`src/rtl/sync_fifo_rd_stream.sv`:
```
// FWFT valid/ready adapter for a registered-read FIFO: 3-entry skid buffer, out_valid 2 cycles after fifo_rd, 1 word/cycle.
// fifo_rd is registered-state driven (no out_ready path); optional beat counter under SYNC_FIFO_RD_STREAM_STAT_EN.
module sync_fifo_rd_stream #(
  parameter int WIDTH = 8
) (
  input  logic             clk,
  input  logic             rst_n,
  output logic             fifo_rd,
  input  logic [WIDTH-1:0] fifo_dout,
  input  logic             fifo_empty,
  input  logic             flush,
  output logic             out_valid,
  input  logic             out_ready,
  output logic [WIDTH-1:0] out_data,
  output logic [31:0]      beat_cnt
);

  logic [1:0]       occ_q, occ_d;
  logic [1:0]       head_q, head_d;
  logic [1:0]       tail_q, tail_d;
  logic             infl_q, infl_d;
  logic [WIDTH-1:0] mem_q [3];
  logic [WIDTH-1:0] mem_d [3];
  logic             push;
  logic             pop;

  function automatic logic [1:0] ptr_inc(input logic [1:0] p);
    return (p == 2'd2) ? 2'd0 : p + 2'd1;
  endfunction

  // A slot is held back for the word already in flight, so capture never overflows.
  assign fifo_rd   = rst_n & ~flush & ~fifo_empty &
                     (({1'b0, occ_q} + {2'b0, infl_q}) < 3'd3);
  assign out_valid = rst_n & (occ_q != 2'd0);
  assign out_data  = out_valid ? mem_q[head_q] : '0;
  assign push      = infl_q & ~flush;
  assign pop       = out_valid & out_ready;

  always_comb begin
    occ_d  = occ_q;
    head_d = head_q;
    tail_d = tail_q;
    infl_d = infl_q;
    mem_d  = mem_q;
    if (push) begin
      mem_d[tail_q] = fifo_dout;
    end
    if (flush) begin
      occ_d  = 2'd0;
      infl_d = 1'b0;
      head_d = 2'd0;
      tail_d = 2'd0;
    end else begin
      infl_d = fifo_rd;
      if (push) tail_d = ptr_inc(tail_q);
      if (pop)  head_d = ptr_inc(head_q);
      case ({push, pop})
        2'b10:   occ_d = occ_q + 2'd1;
        2'b01:   occ_d = occ_q - 2'd1;
        default: occ_d = occ_q;
      endcase
    end
  end

  always_ff @(posedge clk) begin
    if (!rst_n) begin
      occ_q  <= 2'd0;
      head_q <= 2'd0;
      tail_q <= 2'd0;
      infl_q <= 1'b0;
      mem_q  <= '{default: '0};
    end else begin
      occ_q  <= occ_d;
      head_q <= head_d;
      tail_q <= tail_d;
      infl_q <= infl_d;
      mem_q  <= mem_d;
    end
  end

`ifdef SYNC_FIFO_RD_STREAM_STAT_EN
  logic [31:0] beat_cnt_q, beat_cnt_d;

  // Counts consumer handshakes, including one coinciding with flush; saturates.
  always_comb begin
    beat_cnt_d = beat_cnt_q;
    if (pop && (beat_cnt_q != 32'hFFFF_FFFF)) begin
      beat_cnt_d = beat_cnt_q + 32'd1;
    end
  end

  always_ff @(posedge clk) begin
    if (!rst_n) begin
      beat_cnt_q <= 32'd0;
    end else begin
      beat_cnt_q <= beat_cnt_d;
    end
  end

  assign beat_cnt = beat_cnt_q;
`else
  assign beat_cnt = 32'd0;
`endif

endmodule

```
`config.mk`:
```
export PLATFORM = ihp-sg13g2
export DESIGN_NAME = sync_fifo_rd_stream
export DESIGN_NICKNAME = d
export VERILOG_FILES = /design/src/rtl/sync_fifo_rd_stream.sv
export SDC_FILE = /design/constraint.sdc
export NUM_CORES = 1
export LEC_CHECK = 0
export BUFFER_PORTS_ARGS = -buffer_cell sg13g2_buf_2
export CORE_ASPECT_RATIO = 1.5
export CORE_MARGIN = 25
export CORE_UTILIZATION = 48
export CTS_CLUSTER_DIAMETER = 50
export DETAILED_ROUTE_END_ITERATION = 8
export PLACE_DENSITY = 0.77
export RECOVER_POWER = 50
export SETUP_SLACK_MARGIN = 0.3
export SLEW_MARGIN = 20
export SYNTH_ARGS = -nofsm -noshare
export SYNTH_HDL_FRONTEND = slang
export SYNTH_SLANG_ARGS = --single-unit
export TNS_END_PERCENT = 50
```
`constraint.sdc`:
```
create_clock -name clk -period 0.8 [get_ports clk]
set_input_delay 0.12 -clock clk [delete_from_list [all_inputs] [get_ports clk]]
set_output_delay 0.12 -clock clk [all_outputs]
set_load 0.1 [all_outputs]
```
==> flow_summary_export.csv, run 1 <==
group,metric,value,unit
outcome,outcome,"finished, violations left",
outcome,violations,"negative setup slack",
grt,grt_pass1_vias,1630,
synthesis,syn_area,3270,um^2
synthesis,yosys_warnings,1,
finish,stdcell_count,317,
routing,drt-total-wl,7850,um
critical_path,endpoint,"out_data[6]",
critical_path,ff2ff_setup_slack,-0.12,ns
critical_path,required,0.68,ns
sta,relSlewSlack,91.7,%
grt,grt.overflow.total,0,
sta,hold_ws,0.0395,ns
floorplanning,io_pins,55,
critical_path,reg2reg_from,"occ_q[1]",
placed_design,place_worst_setup_slack,-0.110,ns
critical_path,crit_path_start_kind,"register",
placed_design,gp_congestion,0.524,
critical_path,arrival,1.02,ns
cts,numCtsBuffers,9,
pwr,powerDensity,710,nW/um^2
pwr,p_int,2710,uW
pwr,switching_power,805,uW
finish,seqCellArea,1530,um^2
sta,finalHoldViolCount,0,
routing,vias_per_cell,5.51,
pwr,power.share.clock,25.3,%
pwr,power_frac_seq,60.3,%
routing,drc,0,
finish,multiInputGateArea,1390,um^2
pwr,ir_worst_vdd,6.40,mV
finish,stdcell_area,4950,um^2
routing,drt-initial-drc-count,176,
floorplanning,num_rows,26,
finish,diodes,0,
floorplanning,chipWidth,117,um
finish,drive_above_1_share,29.7,%
run,maxCapViolCount,0,
critical_path,path_max_fanout,6,
sta,fmax,874,MHz
cts,cts.path.max_buffers,2,
cts,cts_tree,"built",
finish,nFillCells,274,
sta,worst_slack,-0.345,ns
synthesis,ys_types,25,
sta,period_minus_slack,1.14,ns
grt,grt_pass1_wl,11100,um
cts,hold_buffers,0,
cts,root_buffer,"buf_4",
synthesis,ys_ff_latch,31,
floorplanning,start_util,49.8,%
critical_path,r2r_cells,6,
synthesis,synth_cells,214,
sta,rsz0062_at_grt,"true",
sta,max_slew.worst_pin.slew,0.208,ns
sta,drv_slew,0,
synthesis,synth_top_area_share,46.5,%
floorplanning,dieArea,17700,um^2
finish,final_cell_mix,"tielo, tiehi, o21ai_1, a21oi_1, nand3_1",
synthesis,synth_area_leaders,"dfrbpq_1, a21oi_1, buf_1, o21ai_1, nand3_1",
floorplanning,core,6560,um^2
pwr,combPwrFrac,14.4,%
grt,grt_max_degree,9,
routing,drt-pass1-iter-count,4,
sta,period_share,143,%
synthesis,post-synth-top-area-cell,"dfrbpq_1",
placed_design,dp.cells,290,
finish,area_growth,51.4,%
critical_path,crit_start,"head_q[0]",
floorplanning,tap_cells,0,
sta,skew,0.00498,ns
synthesis,avgSynthCellArea,15.3,um^2
finish,final_nets,325,
sta,drv_fanout,0,
routing,ant_nets,0,
routing,wire_per_inst,24.8,um
grt,grt_use_total,5.84,%
routing,num_vias,1748,
cts,clk_latency,0.22,ns
pwr,power_leakage,0.150,uW
critical_path,r2r-end,"head_q[0]",
placed_design,dpl-instance-area,4350,um^2
finish,final_common_cell,"tielo",
critical_path,crit_type,"reg -> out",
sta,finalSetupViolCount,37,
synthesis,yosysSeqAreaShare,46.5,%
grt,antenna_found_initial,0,
cts,clkTransAtPathRegs,0.04,ns
cts,clock_sinks,31,
pwr,sw_frac_of_total,22.9,%
cts,htree_levels,3,
min_path,hold_path_class,"in -> reg",
placed_design,port_buffers,22,
critical_path,cp-end-kind,"output port",
placed_design,dp_hpwl,5710,um
floorplanning,die_h,151,um
[power groups by stage]
| stage | registers (uW) | clock network, uW | logic [uW] |
|---|---|---|---|
| after floorplan | 2140 | 0 | 412 |
| after global placement | 2140 | 0 | 446 |
| after detailed placement | 2140 | 0 | 449 |
| after CTS | 2120 | 903 | 467 |
| after global routing | 2120 | 978 | 530 |
| final | 2120 | 888 | 507 |
[logic make-up after synthesis]
kind of cell,after synthesis,synth area share [%]
buffers and inverters,49,12.8
other,2,0.444
and+or+nand+nor,56,16.3
muxes,8,4.44
AOI/OAI and AO/OA,68,19.4
DFF,31,46.5
[critical path: stages, from the launching register on]
cell	delay, ns
dfrbpq_2	0.23
buf_8	0.11
mux2_1	0.16
a22oi_1	0.12
nor2_2	0.09
buf_16	0.10
[flip-flops by register name, summed over array words and instances (netlist names)]
signal and count:
head_q 2, infl_q 1, tail_q 2, occ_q 2, mem_q 24
[synth_stat cells (all sizes together)]
| cell | count |
|---|---|
| buf | 43 |
| a21oi | 31 |
| dfrbpq | 31 |
| o21ai | 28 |
| nand3 | 25 |
| nor2 | 11 |
| a22oi | 8 |
| mux2 | 8 |
| inv | 6 |
| nand2b | 6 |
| nor2b | 6 |
| nor3 | 2 |
| or4 | 2 |
| a21o | 1 |
| and4 | 1 |
| nand3b | 1 |
| nor4 | 1 |
| or2 | 1 |
| tiehi | 1 |
| tielo | 1 |
[stage by stage]
step                utilization, %  setup TNS (ns)  total power (uW)
floorplan                        -           -1.44              2550
global placement              66.4           -1.24              2590
detailed placement            66.4           -2.06              2590
CTS                           72.6           -3.94              3490
global route                  75.4           -5.94              3620
finish                        75.4           -4.08              3510
[final cells by class]
cell class                 instances  share of cell area, %
inverter                           6                   1.28
tie                               63                   9.24
clock buffer                      15                   3.52
sequential                        31                   31.0
clock inverter                     1                  0.110
multi-input combinational        132                   28.1
timing repair buffer              69                   26.8
[metal layers]
layer   share of wire (%)  routed length [um]  global-route usage, %  up-vias
Metal5                  0                   0                      0        -
Metal1                  -                   -                      -      897
Metal4                4.5                 357                      0        0
Metal2                 57                4500                   17.2      786
Metal3                 38                3000                   7.54       65
[how the worst min path moves through the flow]
stage          endpoint       start  depth (start not counted)
4_1_cts          infl_q  fifo_empty                          2
6_report         infl_q  fifo_empty                          2
2_1_floorplan    infl_q  fifo_empty                          1
3_5_place_dp     infl_q  fifo_empty                          2
3_3_place_gp     infl_q  fifo_empty                          2
5_1_grt          infl_q  fifo_empty                          2
[repair_timing]
action,in CTS,in global routing
pin swaps,21,37
endpoints found under the setup margin,41,41
setup buffers,9,2
resized for setup,25,17
(Power assumes the default switching activity.)
==> run 2: changes to the inputs <==
Settings changed: GPL_TIMING_DRIVEN set to 0.
==> run 2 against run 1 <==
Compared with the run above:
- the flow still finishes with violations (negative setup slack)
- critical path type unchanged
- critical path depth rose by 2
- hold slack got worse by 0.0042 ns
- critical endpoint is now out_data[4]
- non-clock buffer count rose by 29
- design area rose by 1.3%
- register-to-register slack got worse by 0.18 ns
==> flow_summary_export.csv, run 2 (same netlist as run 1, synthesis figures left out) <==
group,metric,value,unit
pwr,powerDensity,714,nW/um^2
sta,finalSetupTns,-6.25,ns
floorplanning,core,6560,um^2
cts,clock_sinks,31,
critical_path,required,0.68,ns
finish,diodes,0,
grt,grt_use_total,6.40,%
critical_path,ff2ff_setup_slack,-0.30,ns
sta,period_minus_slack,1.14,ns
routing,vias_per_cell,5.18,
grt,grt_max_degree,9,
cts,cts_tree,"built",
placed_design,gp_congestion,0.525,
finish,seqCellArea,1530,um^2
placed_design,dp.cells,308,
placed_design,dp_hpwl,5580,um
critical_path,arrival,1.02,ns
critical_path,crit_start,"head_q[0]",
finish,final_common_cell,"buf_1",
critical_path,r2r-end,"head_q[0]",
grt,antenna_found_initial,0,
finish,regMostFlops,"mem_q",
finish,area_growth,53.4,%
cts,clk_latency,0.22,ns
run,maxCapViolCount,0,
finish,drive_above_1_share,28.0,%
outcome,violations,"negative setup slack",
critical_path,path_max_fanout,8,
pwr,total_power,3580,uW
routing,drc,0,
min_path,whs_path_depth,2,
routing,wl_metal4,356,um
pwr,power_leakage,0.142,uW
critical_path,cp-end-kind,"output port",
floorplanning,tap_cells,0,
sta,drv_slew,0,
routing,ant_nets,0,
sta,worst_slack,-0.337,ns
critical_path,crit_type,"reg -> out",
routing,drt-initial-drc-count,123,
cts,clkTransAtPathRegs,0.04,ns
placed_design,port_buffers,22,
floorplanning,start_util,49.8,%
floorplanning,chipWidth,117,um
critical_path,crit_path_start_kind,"register",
finish,stdcell_count,346,
routing,drt-pass1-iter-count,4,
cts,cts.path.max_buffers,2,
critical_path,crit_path_top_delay_cell,"dfrbpq_2",
min_path,hold_path_class,"in -> reg",
cts,htree_levels,3,
cts,root_buffer,"buf_4",
min_path,whs_endpoint,"infl_q",
sta,relSlewSlack,87.2,%
critical_path,max_stage_delay,0.19,ns
routing,wl_metal2,4600,um
cts,numCtsBuffers,9,
pwr,ir_worst_vdd,8.26,mV
sta,fmax,879,MHz
floorplanning,num_rows,26,
sta,skew,0.00510,ns
sta,max_slew.worst_pin.slew,0.320,ns
outcome,outcome,"finished, violations left",
routing,wl_metal3,3160,um
finish,final_nets,354,
finish,multiInputGateArea,1420,um^2
finish,largest_reg_flops,24,
floorplanning,die_h,151,um
routing,drt-total-wl,8110,um
routing,num_vias,1792,
grt,grt_pass1_vias,1755,
grt,grt.overflow.total,0,
finish,nFillCells,284,
grt,grt_pass1_wl,12200,um
sta,rsz0062_at_grt,"true",
sta,drv_fanout,0,
routing,wire_per_inst,23.4,um
floorplanning,io_pins,55,
critical_path,r2r_cells,8,
sta,hold_ws,0.0353,ns
critical_path,cp_cell_sequence,"buf_8 -> buf_16 -> nor2b_2 -> buf_8 -> a22oi_1 -> nor2_2 -> buf_8",
finish,final_cell_mix,"buf_1, tielo, tiehi, o21ai_1",
critical_path,crit_top_cell,"buf_8",
floorplanning,dieArea,17700,um^2
min_path,holdCritStartpoint,"fifo_empty",
sta,period_share,142,%
critical_path,reg2reg_from,"occ_q[1]",
sta,finalSetupViolCount,39,
sta,finalHoldViolCount,0,
[run 2: cell types whose count changed in the layout (fill, tap and decap cells not counted), moves of 3 or more]
cell | before | now
buf_8 | 14 | 22
buf_16 | 14 | 6
buf_1 | 22 | 53
buf_2 | 22 | 19
[run 2: worst max-delay path by stage]
| stage | slack [ns] | depth (start not counted) | to |
|---|---|---|---|
| final | -0.34 | 7 | out_data[4] |
| after global routing | -0.41 | 7 | out_data[4] |
| after CTS | -0.35 | 7 | out_data[4] |
| after detailed placement | -0.56 | 5 | out_data[5] |
| after global placement | -0.23 | 5 | out_data[4] |
| after floorplan | -0.22 | 4 | fifo_rd |
[run 2: area by class of cell]
class | instances | share of cell area [%]
plain buffers | 43 | 8.33
clock buffers | 15 | 3.48
inverters | 6 | 1.27
clock inverters | 1 | 0.109
repair buffers | 55 | 18.9
multi-input cells | 132 | 28.3
tie cells | 63 | 9.13
flip-flops and latches | 31 | 30.5
[run 2: metal layers]
| layer | vias up | share of wire [%] | GRT usage (%) |
|---|---|---|---|
| Metal3 | 62 | 39 | 8.72 |
| Metal5 | - | 0 | 0 |
| Metal2 | 781 | 57 | 18.2 |
| Metal1 | 949 | - | - |
| Metal4 | 0 | 4.4 | 0 |
[run 2: timing repair]
action                     in CTS  in global routing
setup buffers                  20                  2
hold buffers                    0                  0
setup endpoints to repair      41                 41
pin swaps                      28                 20
resized for setup              64                 13
[run 2: worst max-delay path: cells and delay by family, from the launching register on]
kind / cells / cell delay [ns]
compound gates: 1 / 0.09
flops: 1 / 0.19
buf+inv: 4 / 0.36
simple gates: 2 / 0.15
[run 2: report_power, final]
| group | total, uW | switching [uW] | internal (uW) |
|---|---|---|---|
| Combinational | 549 | 423 | 126 |
| Clock | 911 | 412 | 499 |
| Sequential | 2120 | 6.36 | 2110 |
| Total | 3580 | 842 | 2740 |
[run 2: through the flow]
stage               setup WS, ns  area (um^2)  utilization (%)
global route              -0.410         5010             76.4
finish                    -0.337         5010             76.4
global placement          -0.234         4010             61.1
CTS                       -0.347         4910             74.9
floorplan                 -0.225         3810                -
detailed placement        -0.555         4090             62.3
==> run 3: changes to the inputs <==
Settings changed: CELL_PAD_IN_SITES_DETAIL_PLACEMENT set to 0, CELL_PAD_IN_SITES_GLOBAL_PLACEMENT set to 2, CORE_UTILIZATION 48 to 30, PLACE_DENSITY 0.77 to unset, PLACE_DENSITY_LB_ADDON set to 0.1.
==> run 3 against run 2 <==
Compared with the run above:
- hold slack got worse by 0.016 ns
- global-route usage decreased by 1.3 points
- non-clock buffer count increased by 2
- via count decreased by 4.0%
- cell count increased by 0.58%
- the run still ends with negative setup slack unresolved
- critical path type unchanged
==> flow_summary_export.csv, run 3 (same netlist as run 1, synthesis figures left out) <==
group,metric,value,unit
finish,area_growth,56.7,%
pwr,p_int,2750,uW
critical_path,crit_top_cell,"buf_8",
cts,clock_sinks,31,
sta,max_slew.worst_pin.slew,0.306,ns
finish,largest_reg_flops,24,
placed_design,gp_congestion,0.508,
critical_path,crit_path_start_kind,"register",
grt,grt_max_degree,9,
critical_path,crit_path_top_delay_cell,"dfrbpq_2",
sta,finalSetupTns,-6.46,ns
placed_design,dp_hpwl,6330,um
critical_path,crit_type,"reg -> out",
min_path,hold_path_class,"in -> reg",
pwr,combPwrFrac,15.8,%
floorplanning,io_pins,55,
sta,rsz0062_at_grt,"true",
finish,stdcell_area,5120,um^2
run,maxCapViolCount,0,
finish,diodes,0,
critical_path,max_stage_delay,0.19,ns
sta,finalHoldViolCount,0,
floorplanning,dieArea,24000,um^2
routing,num_vias,1721,
sta,drv_slew,0,
pwr,power_frac_seq,58.8,%
sta,hold_ws,0.0192,ns
routing,drt-total-wl,8800,um
cts,cts.path.max_buffers,2,
placed_design,dpl-instance-area,4090,um^2
pwr,powerDensity,703,nW/um^2
pwr,ir_worst_vdd,7.63,mV
grt,grt_pass1_vias,1802,
placed_design,port_buffers,22,
pwr,power.share.clock,25.5,%
routing,wl_metal3,3630,um
routing,drt-pass1-iter-count,4,
routing,ant_nets,0,
critical_path,arrival,1.02,ns
sta,period_share,143,%
routing,wire_per_inst,25.3,um
placed_design,place_worst_setup_slack,-0.601,ns
critical_path,cp-end-kind,"output port",
sta,skew,0.00830,ns
grt,antenna_found_initial,0,
finish,regMostFlops,"mem_q",
cts,numCtsBuffers,9,
sta,fmax,876,MHz
routing,drt-initial-drc-count,91,
routing,drc,0,
critical_path,required,0.68,ns
cts,root_buffer,"buf_4",
finish,final_common_cell,"buf_1",
floorplanning,die_h,178,um
grt,grt.overflow.total,0,
pwr,sw_frac_of_total,23.6,%
outcome,outcome,"finished, violations left",
grt,grt_use_total,5.08,%
pwr,switching_power,851,uW
cts,clkTransAtPathRegs,0.04,ns
finish,final_cell_mix,"buf_1, tielo, tiehi, o21ai_1, a21oi_1",
floorplanning,start_util,31.0,%
finish,final_core_util,48.6,%
cts,htree_levels,3,
sta,relSlewSlack,87.8,%
cts,clk_latency,0.23,ns
sta,drv_fanout,0,
sta,worst_slack,-0.341,ns
finish,drive_above_1_share,27.0,%
pwr,power_leakage,0.374,uW
finish,final_nets,356,
routing,wl_metal2,5120,um
grt,grt_pass1_wl,12700,um
cts,cts_tree,"built",
sta,period_minus_slack,1.14,ns
sta,finalSetupViolCount,39,
floorplanning,core,10500,um^2
floorplanning,chipWidth,135,um
finish,nFillCells,653,
floorplanning,tap_cells,0,
floorplanning,num_rows,33,
critical_path,path_max_fanout,8,
critical_path,cp_cell_sequence,"buf_8 -> buf_16 -> nor2b_2 -> buf_8 -> a22oi_1 -> nor2_2 -> buf_8",
routing,wl_metal4,42,um
routing,vias_per_cell,4.95,
outcome,violations,"negative setup slack",
critical_path,ff2ff_setup_slack,-0.15,ns
-- run 3: metal layers --
metal / share of wire (%) / GRT usage, %
Metal3: 41 / 7.37
Metal2: 58 / 13.6
Metal5: 0 / 0
Metal4: 0.48 / 0
-- run 3: stage by stage --
step	std cells	total power [uW]
after floorplan	275	2550
after global placement	297	2610
after detailed placement	308	2620
after CTS	347	3580
after global routing	348	3720
final	348	3600
-- run 3: power by group through the flow --
stage	Sequential, uW	Combinational [uW]	Clock [uW]
2_1_floorplan	2140	412	0
3_3_place_gp	2140	470	0
3_5_place_dp	2140	476	0
4_1_cts	2120	530	934
5_1_grt	2110	598	1010
6_report	2120	567	917
-- run 3: worst paths after layout --
check                      to  depth (start not counted)        from
setup / recovery  out_data[3]                          7   head_q[0]
hold / removal         infl_q                          2  fifo_empty
setup reg to reg     mem_q[2]                          7      infl_q
hold reg to reg     mem_q[22]                          2   mem_q[22]
-- run 3: repair_timing --
action,in CTS,in global routing
pin swaps,37,23
endpoints found under the setup margin,41,41
setup buffers,23,1
resized for setup,70,13
hold buffers,0,0
-- run 3: worst max-delay path: cells and delay by family (launching register included) --
kind | cells | cell delay (ns)
AO/OA/AOI/OAI | 1 | 0.10
buffers and inverters | 4 | 0.37
flip-flops | 1 | 0.19
AND/OR/NAND/NOR | 2 | 0.14
-- run 3: cell type report --
cell class,instances,area (um^2),area share [%]
timing repair buffer,57,1030,20.2
inverter,6,65.3,1.28
multi-input combinational,132,1390,27.1
buffer,43,466,9.11
sequential,31,1530,29.8
clock inverter,1,5.44,0.106
clock buffer,15,174,3.40
tie,63,457,8.93
